<file path="config.mk">
export PLATFORM = asap7
export DESIGN_NAME = axi_sw_master_flat
export DESIGN_NICKNAME = d
export VERILOG_FILES = /design/src/rtl/axi_sw_pkg.sv /design/src/rtl/axi_sw_master_if.sv /design/src/rtl/sw_debounce.sv /design/src/rtl/axi_sw_master.sv /design/src/flat_wrapper.sv
export SDC_FILE = /design/constraint.sdc
export NUM_CORES = 1
export LEC_CHECK = 0
export ABC_AREA = 1
export BUFFER_PORTS_ARGS = -buffer_cell BUFx2_ASAP7_75t_R
export CAP_MARGIN = 10
export CELL_PAD_IN_SITES_DETAIL_PLACEMENT = 1
export CELL_PAD_IN_SITES_GLOBAL_PLACEMENT = 1
export CORE_MARGIN = 1
export CORE_UTILIZATION = 50
export CORNER = TC
export DETAILED_ROUTE_END_ITERATION = 12
export PLACE_DENSITY = 0.86
export SETUP_SLACK_MARGIN = 50.0
export SYNTH_ARGS = -nofsm -noshare
export SYNTH_HDL_FRONTEND = slang
export SYNTH_SLANG_ARGS = --single-unit
export TNS_END_PERCENT = 50
</file>
<file path="constraint.sdc">
# times in ps, capacitances in fF
create_clock -name clk -period 540 [get_ports clk]
set_input_delay 54 -clock clk [delete_from_list [all_inputs] [get_ports clk]]
set_output_delay 54 -clock clk [all_outputs]
set_load 0.5 [all_outputs]
</file>
<file path="src/rtl/axi_sw_pkg.sv">
// Shared types and sizing for the switch-driven AXI-lite master.
// Latency and backpressure: none, this file holds declarations only.
package axi_sw_pkg;

  localparam int ADDR_W = 4;
  localparam int DATA_W = 4;

  typedef enum logic [2:0] {
    IDLE,
    RD_ADDR,
    RD_DATA,
    WR,
    DONE
  } state_t;

  // Width of a counter that runs from 0 up to cycles-1.
  function automatic int cnt_w(input int cycles);
    return (cycles > 1) ? $clog2(cycles) : 1;
  endfunction

endpackage

</file>
<file path="src/rtl/axi_sw_master_if.sv">
// Valid/ready bus between the switch master and the axi register slave.
// Latency and backpressure: wires only; each channel stalls on its own ready/valid.
interface axi_sw_master_if;
  import axi_sw_pkg::*;

  logic              ms_arvalid;
  logic              sm_arready;
  logic              ms_rready;
  logic              sm_rvalid;
  logic              ms_awvalid;
  logic              sm_awready;
  logic              ms_wvalid;
  logic              sm_wready;
  logic [ADDR_W-1:0] SWM_arADDR;
  logic [DATA_W-1:0] SWM_wdata;

  modport master (
    output ms_arvalid, ms_rready, ms_awvalid, ms_wvalid, SWM_arADDR, SWM_wdata,
    input  sm_arready, sm_rvalid, sm_awready, sm_wready
  );

  modport slave (
    input  ms_arvalid, ms_rready, ms_awvalid, ms_wvalid, SWM_arADDR, SWM_wdata,
    output sm_arready, sm_rvalid, sm_awready, sm_wready
  );

endinterface

</file>
<file path="src/rtl/sw_debounce.sv">
// Button synchronizer + debouncer emitting a one-cycle pulse on an accepted rising level.
// Latency: pulse 2+DEBOUNCE_CYCLES cycles after the input settles; no backpressure.
module sw_debounce
  import axi_sw_pkg::*;
#(
  parameter int DEBOUNCE_CYCLES = 250000
) (
  input  logic clk,
  input  logic reset,
  input  logic btn,
  output logic req
);

  localparam int               CNT_W    = cnt_w(DEBOUNCE_CYCLES);
  localparam logic [CNT_W-1:0] CNT_LAST = CNT_W'(DEBOUNCE_CYCLES - 1);

  logic             sync_q1;
  logic             sync_q2;
  logic             level_q;
  logic [CNT_W-1:0] cnt_q;

  // The counter only runs while the synchronized input disagrees with the
  // accepted level, so any bounce back restarts it and it never passes CNT_LAST.
  always_ff @(posedge clk) begin
    if (reset) begin
      sync_q1 <= 1'b0;
      sync_q2 <= 1'b0;
      level_q <= 1'b0;
      cnt_q   <= '0;
      req     <= 1'b0;
    end else begin
      sync_q1 <= btn;
      sync_q2 <= sync_q1;
      req     <= 1'b0;
      if (sync_q2 == level_q) begin
        cnt_q <= '0;
      end else if (cnt_q == CNT_LAST) begin
        cnt_q   <= '0;
        level_q <= sync_q2;
        req     <= sync_q2;
      end else begin
        cnt_q <= cnt_q + 1'b1;
      end
    end
  end

endmodule

</file>
<file path="src/rtl/axi_sw_master.sv">
// Button-driven master issuing one read or write per press; optional timeout via AXI_SW_MASTER_TIMEOUT_EN.
// Latency: valid one cycle after acceptance, done >=3 (read) / >=2 (write) cycles; holds valids until ready.
module axi_sw_master
  import axi_sw_pkg::*;
#(
  parameter int DEBOUNCE_CYCLES = 250000,
  parameter int TIMEOUT_CYCLES  = 1024
) (
  input  logic                 clk,
  input  logic                 reset,
  input  logic                 btn_rd,
  input  logic                 btn_wr,
  input  logic [ADDR_W-1:0]    sw_addr,
  input  logic [DATA_W-1:0]    sw_data,
  axi_sw_master_if.master      bus,
  output logic                 busy,
  output logic                 done,
  output logic                 err
);

  state_t            state_q, state_d;
  logic              rd_req, wr_req;
  logic              accept_rd, accept_wr, accept_pend;
  logic [ADDR_W-1:0] addr_q, pend_addr_q;
  logic [DATA_W-1:0] data_q, pend_data_q;
  logic              pend_q, aw_done_q, w_done_q, err_q;
  logic              ar_hs, r_hs, aw_hs, w_hs;

  sw_debounce #(.DEBOUNCE_CYCLES(DEBOUNCE_CYCLES)) u_db_rd (
    .clk(clk), .reset(reset), .btn(btn_rd), .req(rd_req)
  );
  sw_debounce #(.DEBOUNCE_CYCLES(DEBOUNCE_CYCLES)) u_db_wr (
    .clk(clk), .reset(reset), .btn(btn_wr), .req(wr_req)
  );

  assign bus.ms_arvalid = (state_q == RD_ADDR);
  assign bus.ms_rready  = (state_q == RD_DATA);
  assign bus.ms_awvalid = (state_q == WR) && !aw_done_q;
  assign bus.ms_wvalid  = (state_q == WR) && !w_done_q;
  assign bus.SWM_arADDR = addr_q;
  assign bus.SWM_wdata  = data_q;
  assign busy           = (state_q != IDLE);
  assign done           = (state_q == DONE);
  assign err            = err_q;

  assign ar_hs = bus.ms_arvalid && bus.sm_arready;
  assign r_hs  = bus.ms_rready  && bus.sm_rvalid;
  assign aw_hs = bus.ms_awvalid && bus.sm_awready;
  assign w_hs  = bus.ms_wvalid  && bus.sm_wready;

`ifdef AXI_SW_MASTER_TIMEOUT_EN
  localparam int               TMO_W    = cnt_w(TIMEOUT_CYCLES);
  localparam logic [TMO_W-1:0] TMO_LAST = TMO_W'(TIMEOUT_CYCLES - 1);
  logic [TMO_W-1:0] tmo_q;
  logic             timeout;
`else
  logic [31:0] unused_timeout_cycles;
  assign unused_timeout_cycles = TIMEOUT_CYCLES;
`endif

  always_comb begin
    state_d     = state_q;
    accept_rd   = 1'b0;
    accept_wr   = 1'b0;
    accept_pend = 1'b0;
`ifdef AXI_SW_MASTER_TIMEOUT_EN
    timeout     = 1'b0;
`endif
    case (state_q)
      IDLE: begin
        // A write deferred behind a simultaneous read outranks new presses.
        if (pend_q) begin
          accept_pend = 1'b1;
          state_d     = WR;
        end else if (rd_req) begin
          accept_rd = 1'b1;
          state_d   = RD_ADDR;
        end else if (wr_req) begin
          accept_wr = 1'b1;
          state_d   = WR;
        end
      end
      RD_ADDR: if (ar_hs) state_d = RD_DATA;
      RD_DATA: if (r_hs)  state_d = DONE;
      WR:      if ((aw_done_q || aw_hs) && (w_done_q || w_hs)) state_d = DONE;
      DONE:    state_d = IDLE;
      default: state_d = IDLE;
    endcase
`ifdef AXI_SW_MASTER_TIMEOUT_EN
    if ((state_q inside {RD_ADDR, RD_DATA, WR}) && (state_d == state_q) && (tmo_q == TMO_LAST)) begin
      timeout = 1'b1;
      state_d = IDLE;
    end
`endif
  end

  always_ff @(posedge clk) begin
    if (reset) begin
      state_q     <= IDLE;
      addr_q      <= '0;
      data_q      <= '0;
      pend_q      <= 1'b0;
      pend_addr_q <= '0;
      pend_data_q <= '0;
      aw_done_q   <= 1'b0;
      w_done_q    <= 1'b0;
      err_q       <= 1'b0;
`ifdef AXI_SW_MASTER_TIMEOUT_EN
      tmo_q       <= '0;
`endif
    end else begin
      state_q <= state_d;
      if (accept_rd) begin
        addr_q <= sw_addr;
        err_q  <= 1'b0;
        if (wr_req) begin
          pend_q      <= 1'b1;
          pend_addr_q <= sw_addr;
          pend_data_q <= sw_data;
        end
      end
      if (accept_wr) begin
        addr_q <= sw_addr;
        data_q <= sw_data;
        err_q  <= 1'b0;
      end
      if (accept_pend) begin
        addr_q <= pend_addr_q;
        data_q <= pend_data_q;
        pend_q <= 1'b0;
        err_q  <= 1'b0;
      end
      if (state_q == WR) begin
        if (aw_hs) aw_done_q <= 1'b1;
        if (w_hs)  w_done_q  <= 1'b1;
      end else begin
        aw_done_q <= 1'b0;
        w_done_q  <= 1'b0;
      end
`ifdef AXI_SW_MASTER_TIMEOUT_EN
      if (state_d != state_q)   tmo_q <= '0;
      else if (tmo_q != TMO_LAST) tmo_q <= tmo_q + 1'b1;
      if (timeout) begin
        err_q  <= 1'b1;
        pend_q <= 1'b0;
      end
`endif
    end
  end

endmodule

</file>
<file path="src/flat_wrapper.sv">
// flat-port wrapper written by rule: the top's interface ports become plain ports
module axi_sw_master_flat import axi_sw_pkg::*;
#(
  parameter int DEBOUNCE_CYCLES = 250000,
  parameter int TIMEOUT_CYCLES  = 1024
)
  (clk, reset, btn_rd, btn_wr, sw_addr, sw_data, busy, done, err, bus_ms_arvalid, bus_ms_rready, bus_ms_awvalid, bus_ms_wvalid, bus_SWM_arADDR, bus_SWM_wdata, bus_sm_arready, bus_sm_rvalid, bus_sm_awready, bus_sm_wready);
  axi_sw_master_if bus_i ();
  input  logic clk;
  input  logic reset;
  input  logic btn_rd;
  input  logic btn_wr;
  input  logic [ADDR_W-1:0] sw_addr;
  input  logic [DATA_W-1:0] sw_data;
  output logic busy;
  output logic done;
  output logic err;
  output wire logic [$bits(bus_i.ms_arvalid)-1:0] bus_ms_arvalid;
  output wire logic [$bits(bus_i.ms_rready)-1:0] bus_ms_rready;
  output wire logic [$bits(bus_i.ms_awvalid)-1:0] bus_ms_awvalid;
  output wire logic [$bits(bus_i.ms_wvalid)-1:0] bus_ms_wvalid;
  output wire logic [$bits(bus_i.SWM_arADDR)-1:0] bus_SWM_arADDR;
  output wire logic [$bits(bus_i.SWM_wdata)-1:0] bus_SWM_wdata;
  input wire logic [$bits(bus_i.sm_arready)-1:0] bus_sm_arready;
  input wire logic [$bits(bus_i.sm_rvalid)-1:0] bus_sm_rvalid;
  input wire logic [$bits(bus_i.sm_awready)-1:0] bus_sm_awready;
  input wire logic [$bits(bus_i.sm_wready)-1:0] bus_sm_wready;
  assign bus_ms_arvalid = bus_i.ms_arvalid;
  assign bus_ms_rready = bus_i.ms_rready;
  assign bus_ms_awvalid = bus_i.ms_awvalid;
  assign bus_ms_wvalid = bus_i.ms_wvalid;
  assign bus_SWM_arADDR = bus_i.SWM_arADDR;
  assign bus_SWM_wdata = bus_i.SWM_wdata;
  assign bus_i.sm_arready = bus_sm_arready;
  assign bus_i.sm_rvalid = bus_sm_rvalid;
  assign bus_i.sm_awready = bus_sm_awready;
  assign bus_i.sm_wready = bus_sm_wready;
  axi_sw_master #(.DEBOUNCE_CYCLES(DEBOUNCE_CYCLES), .TIMEOUT_CYCLES(TIMEOUT_CYCLES)) u_core (.clk(clk), .reset(reset), .btn_rd(btn_rd), .btn_wr(btn_wr), .sw_addr(sw_addr), .sw_data(sw_data), .bus(bus_i), .busy(busy), .done(done), .err(err));
endmodule
</file>
# After elaboration in Yosys (flattened, before gate mapping)
# Index checks and enable logic that the tools add are counted.
# totals
ff_bits	66
latchBits	0
mem_bits_rw	0
romBits	0
input_bits	16
output_inout_bits	15
wordCells	83
n_memories	0
# classes
n_addsub	2
multipliers	0
div	0
order_cmp	0
n_eq_ne	12
n_shift	0
mux	21
bitwise_logic	5
reduce_logical	25
# op_table
cell	n
$add 18x1->18 const B	2
$eq 18x18->1 const B	2
$mux 4	5
$mux 3	6
$pmux 3 s4	1
$reduce_or 3->1	4
$mux 1	9
$logic_and 1x1->1	7
$eq 3x2->1 const B	2
$ne 2x2->1 const B	3
$reduce_and 2->1	3
$reduce_bool 3->1	2
$not 1->1	5
$ne 4x3->1 const B	1
$reduce_and 4->1	1
$reduce_or 2->1	2
$eq 3x1->1 const B	1
$eq 3x3->1 const B	1
$logic_not 3->1	1
$eq 1x1->1	2
$logic_not 1->1	2
$logic_or 1x1->1	2
$reduce_bool 2->1	1

# Logic depth before layout (Yosys ltp)
# logic_depth
word_depth	7
ltp_mapped	8
mapped_depth_nobuf	7

# By module
# A second synthesis with hierarchy kept.
# unflattened
cells_unflattened	440
area_unflattened_um2	56.862
# by_module_without_submodules
mod	instances	cells_per_inst	area_per_inst_um2	seq_area_each_um2
sw_debounce (u_core.u_db_wr)	1	154	20.456	6.415
sw_debounce (u_core.u_db_rd)	1	144	18.721	6.415
axi_sw_master	1	142	17.686	6.415

# Least setup slack after synthesis
# No wires, ideal clock.
# synth_path
path_kind	register to register
from	register u_core.u_db_rd.cnt_q[0]
to	register u_core.u_db_rd.cnt_q[14]
setup_ps	21.1
arrival_time_ps	228.5
required_ps	518.9
slack_ps	290.5
stages_incl_launch_ff	7
period_less_slack_ps	249.5
cell_sequence	DFFHQNx1 > NOR2x2 > NAND2x2 > NOR2x1 > NAND2x1 > XNOR2x2 > NOR2x1
# synth_via
elab_chain_len	2
elab_cells_between_ends	3
cone_classes	add/sub: 1; eq/ne: 1; reduce/logical: 1
# synth_lines
element	line_no	rtl
from (decl)	sw_debounce.sv:20	logic [CNT_W-1:0] cnt_q;
from (signal assigned)	sw_debounce.sv:42	cnt_q <= cnt_q + 1'b1;
parallel branches: the longest is 2 deep, another holds $add 18x1->18	-	
# Parallel ways; which one is timed is not known.
# A chain may end at the register's enable or synchronous reset.

# Final worst setup path
# layout_path
from	register u_core.u_db_wr.cnt_q[1]
to	register u_core.u_db_wr.cnt_q[10]
# layout_via
elab_chain_len	2
elab_cells_between_ends	3
cone_classes	add/sub: 1; eq/ne: 1; reduce/logical: 1
# layout_lines
element	line_no
from (decl)	sw_debounce.sv:20
from (signal assigned)	sw_debounce.sv:42
parallel branches: the longest is 2 deep, another holds $add 18x1->18	-
# Parallel ways; which one is timed is not known.

==> insert_results.sql <==
INSERT INTO impl_metrics (metric_group, metric, value, unit) VALUES
('clock_tree', 'cts_htree_levels', '3', ''),
('floorplan', 'core_area', '107', 'um^2'),
('global_routing', 'grt_first_pass_wirelength', '1.51', 'mm'),
('run', 'max_cap_viol_count', '0', ''),
('floorplan', 'top_level_ports', '31', ''),
('global_routing', 'global_route.overflow_total', '0', ''),
('global_routing', 'grtUsageTotal', '7.51', '%'),
('sta', 'slew-limit-headroom', '31.3', '%'),
('clock_tree', 'tritoncts_num_sinks', '66', ''),
('floorplan', 'start_util', '51.6', '%'),
('route', 'wire_per_inst', '1.65', 'um'),
('layout', 'post-route-cell-area', '60.2', 'um^2'),
('global_routing', 'vias_in_the_first_global_route', '3417', ''),
('place', 'dpl.cell_count', '518', ''),
('layout', 'area.growth.synth_to_final', '8.55', '%'),
('synthesis', 'largest_cells_by_area_after_synthesis', 'DFFHQNx1 (35%), NOR2x1 (11%), NAND2x1 (6.3%)', ''),
('critical_path', 'data_required_critical_path', '597', 'ps'),
('synthesis', 'yosys_most_used_dff', 'DFFHQNx1', ''),
('layout', 'diodes', '0', ''),
('sta', 'unrepaired_setup_endpoints_after_global_routing', 'no', ''),
('sta', 'report.final.setup_viol', '0', ''),
('synthesis', 'ys_types', '31', ''),
('floorplan', 'die_outline_height', '12.5', 'um'),
('synthesis', 'synth-async-reset-ratio', '0', '%'),
('route', 'via_count', '3384', ''),
('sta', 'period_needed', '301', 'ps'),
('sta', 'share_of_the_clock_period_used_by_the_worst_path', '55.7', '%'),
('min_path', 'timing.hold.worst.class', 'in -> reg', ''),
('critical_path', 'endpoint_kind', 'flop', ''),
('layout', 'final_net_count', '471', ''),
('critical_path', 'worst_path_max_delay_cell', 'OAI21x1', ''),
('route', 'routed_wirelength', '883', 'um'),
('synthesis', 'synth-seq-cells', '66', ''),
('synthesis', 'synth.net_count', '445', ''),
('clock_tree', 'insertion_delay', '65', 'ps'),
('synthesis', 'post-synth-top-area-fraction', '34.7', '%'),
('floorplan', 'die_w', '12.5', 'um'),
('sta', 'maxSlewViolCount', '0', ''),
('critical_path', 'worst_setup_path_start_kind', 'flop', ''),
('floorplan', 'placement_rows', '38', ''),
('synthesis', 'synth_warnings', '1', ''),
('clock_tree', 'master_cell_of_the_clock_root_buffer', 'BUFx2', ''),
('place', 'port_buffers', '29', ''),
('pwr', 'power.density', '4610', 'nW/um^2'),
('critical_path', 'critical-path-top-delay-family', 'simple AND/OR/NAND/NOR gates', ''),
('pwr', 'total_leakage_power', '49.9', 'nW'),
('synthesis', 'library_cell_with_the_largest_summed_area_after_synthesis', 'DFFHQNx1', ''),
('critical_path', 'critPathKind', 'reg -> reg', ''),
('synthesis', 'post_synth_inst_count', '429', ''),
('critical_path', 'critPathMaxFanout', '18', ''),
('route', 'via_per_inst', '6.31', ''),
('place', 'placement.cell_area', '58.1', 'um^2'),
('critical_path', 'crit_path_cell_trace', 'NOR2x2, AND2x2, NAND3x1, OAI21x1, NOR2x1', ''),
('sta', 'hold_violation_count_in_the_final_report', '0', ''),
('sta', 'worstMarginPinSlew', '220', 'ps'),
('clock_tree', 'post-cts-setup-buffers', '0', ''),
('clock_tree', 'cts-root-to-sink-buffers', '2', ''),
('clock_tree', 'clk_transition_reported_paths', '37', 'ps'),
('route', 'postRouteAntennaNets', '0', ''),
('route', 'drtIter0Drc', '37', ''),
('critical_path', 'worstPathArrival', '358', 'ps'),
('pwr', 'design_power_total', '0.000278', 'W'),
('critical_path', 'critical-path-max-stage-delay', '99', 'ps'),
('place', 'routabilityCongestion', '0.509', ''),
('route', 'drt_first_pass_iters', '2', ''),
('route', 'detail_route.drc_violations', '0', ''),
('synthesis', 'syn_area', '55.4', 'um^2'),
('pwr', 'irDropWorstVdd', '1910', 'uV'),
('clock_tree', 'tritoncts', 'done', ''),
('layout', 'final_non_filler_cell_total', '536', ''),
('sta', 'fmaxAchievable', '3.32', 'GHz'),
('sta', 'clock_skew', '6.21', 'ps'),
('layout', 'post_route_cells_drive_above_1_share', '24.8', '%'),
('critical_path', 'buffers_plus_inverters_on_the_worst_setup_path', '0', ''),
('floorplan', 'die-area', '157', 'um^2'),
('clock_tree', 'cts_made_buffers', '9', ''),
('global_routing', 'largest_net_degree_at_the_start_of_global_routing', '22', ''),
('place', 'place_hpwl', '680', 'um'),
('synthesis', 'synth_seq_area_share', '34.7', '%'),
('run_status', 'status', 'finished clean', ''),
('sta', 'tns', '0', 'ps'),
('synthesis', 'avgSynthCellArea', '0.129', 'um^2');
## Yosys cell counts, types with 6 or more instances
cell and count:
NAND3x1 19, OA21x2 13, AND2x2 22, AND3x1 6, XOR2x2 10, INVx1 52, DFFHQNx1 66, BUFx2 7
AOI21x1 30, NAND2x1 40, NOR2x1 72, NOR3x1 15, OAI21x1 28
## state kept, by name (all words and copies together) (netlist names), 3 cells and up
register	cells
u_core.bus.SWM_arADDR	4
u_core.bus.SWM_wdata	4
u_core.pend_addr_q	4
u_core.pend_data_q	4
u_core.state_q	3
u_core.u_db_rd.cnt_q	18
u_core.u_db_wr.cnt_q	18
## metrics by stage
step,utilization [%],hold WS [ps],setup WS (ps)
finish,56.0,7.15,239
global route,56.0,0.742,226
CTS,55.8,1.36,238
detailed placement,54.1,50.3,191
global placement,54.1,49.6,198
floorplan,-,48.2,290
## where the power goes
| part | switching (W) | internal, W | total (W) |
|---|---|---|---|
| sequential | 0.00000113 | 0.000144 | 0.000146 |
| clock | 0.0000547 | 0.0000600 | 0.000115 |
| combinational | 0.0000110 | 0.00000632 | 0.0000173 |
## area by class of cell
| class | instances | area, um^2 |
|---|---|---|
| Clock buffer | 15 | 1.81 |
| Fill cell | 763 | 47.3 |
| Timing Repair Buffer | 31 | 2.26 |
| Tap cell | 76 | 2.22 |
| Inverter | 56 | 2.51 |
| Clock inverter | 1 | 0.102 |
| Multi-Input combinational cell | 290 | 32.0 |
| Tie cell | 1 | 0.0437 |
| Sequential cell | 66 | 19.2 |
## placed cells by master (no fill, tap or decap), drive strengths merged
master  netlist  final
AND2         22     22
AND3          6      6
AND4          4      4
AO21          4      4
AO31          1      1
AOI21        30     30
AOI211        1      1
BUF          16     46
DFFHQN       66     66
INV          56     57
NAND2        44     44
NAND3        19     19
NOR2         77     77
NOR3         15     15
OA21         13     13
OA211         1      1
OAI21        28     28
OAI22         5      5
OR2           1      1
OR3           4      4
TIELO         1      1
XNOR2         5      5
XOR2         10     10
## path summary, 6_finish.rpt
| path | startpoint | to | slack (ps) | cells past startpoint |
|---|---|---|---|---|
| setup / recovery | u_core.u_db_wr.cnt_q[1]$_SDFF_PP0_ | u_core.u_db_wr.cnt_q[10]$_SDFF_PP0_ | 239 | 5 |
| hold reg to reg | u_core.u_db_rd.sync_q1$_SDFF_PP0_ | u_core.u_db_rd.sync_q2$_SDFF_PP0_ | 47 | 1 |
| setup reg to reg | u_core.u_db_wr.cnt_q[1]$_SDFF_PP0_ | u_core.u_db_wr.cnt_q[10]$_SDFF_PP0_ | 239 | 5 |
| hold / removal | sw_data[1] | u_core.pend_data_q[1]$_SDFFE_PP0P_ | 7 | 2 |
## layer usage
layer	GRT usage [%]	vias to the layer above	wire (um)
M1	-	1411	-
M2	16.6	1843	376
M3	14.9	95	437
M4	2.01	35	36
M5	3.23	0	31
M6	0	0	0
M7	0	-	0
## logic make-up after synthesis
kind of cell	Yosys count	share of synthesized area [%]
buf+inv	72	7.50
compound gates	83	17.5
simple gates	192	35.9
xor+xnor	15	4.34
flops	66	34.7
other cells	1	0.0789
## repair_timing
item,CTS,global route
hold endpoints to repair,0,2
resized for setup,0,0
hold buffers,0,2
(Power assumes the default switching activity.)
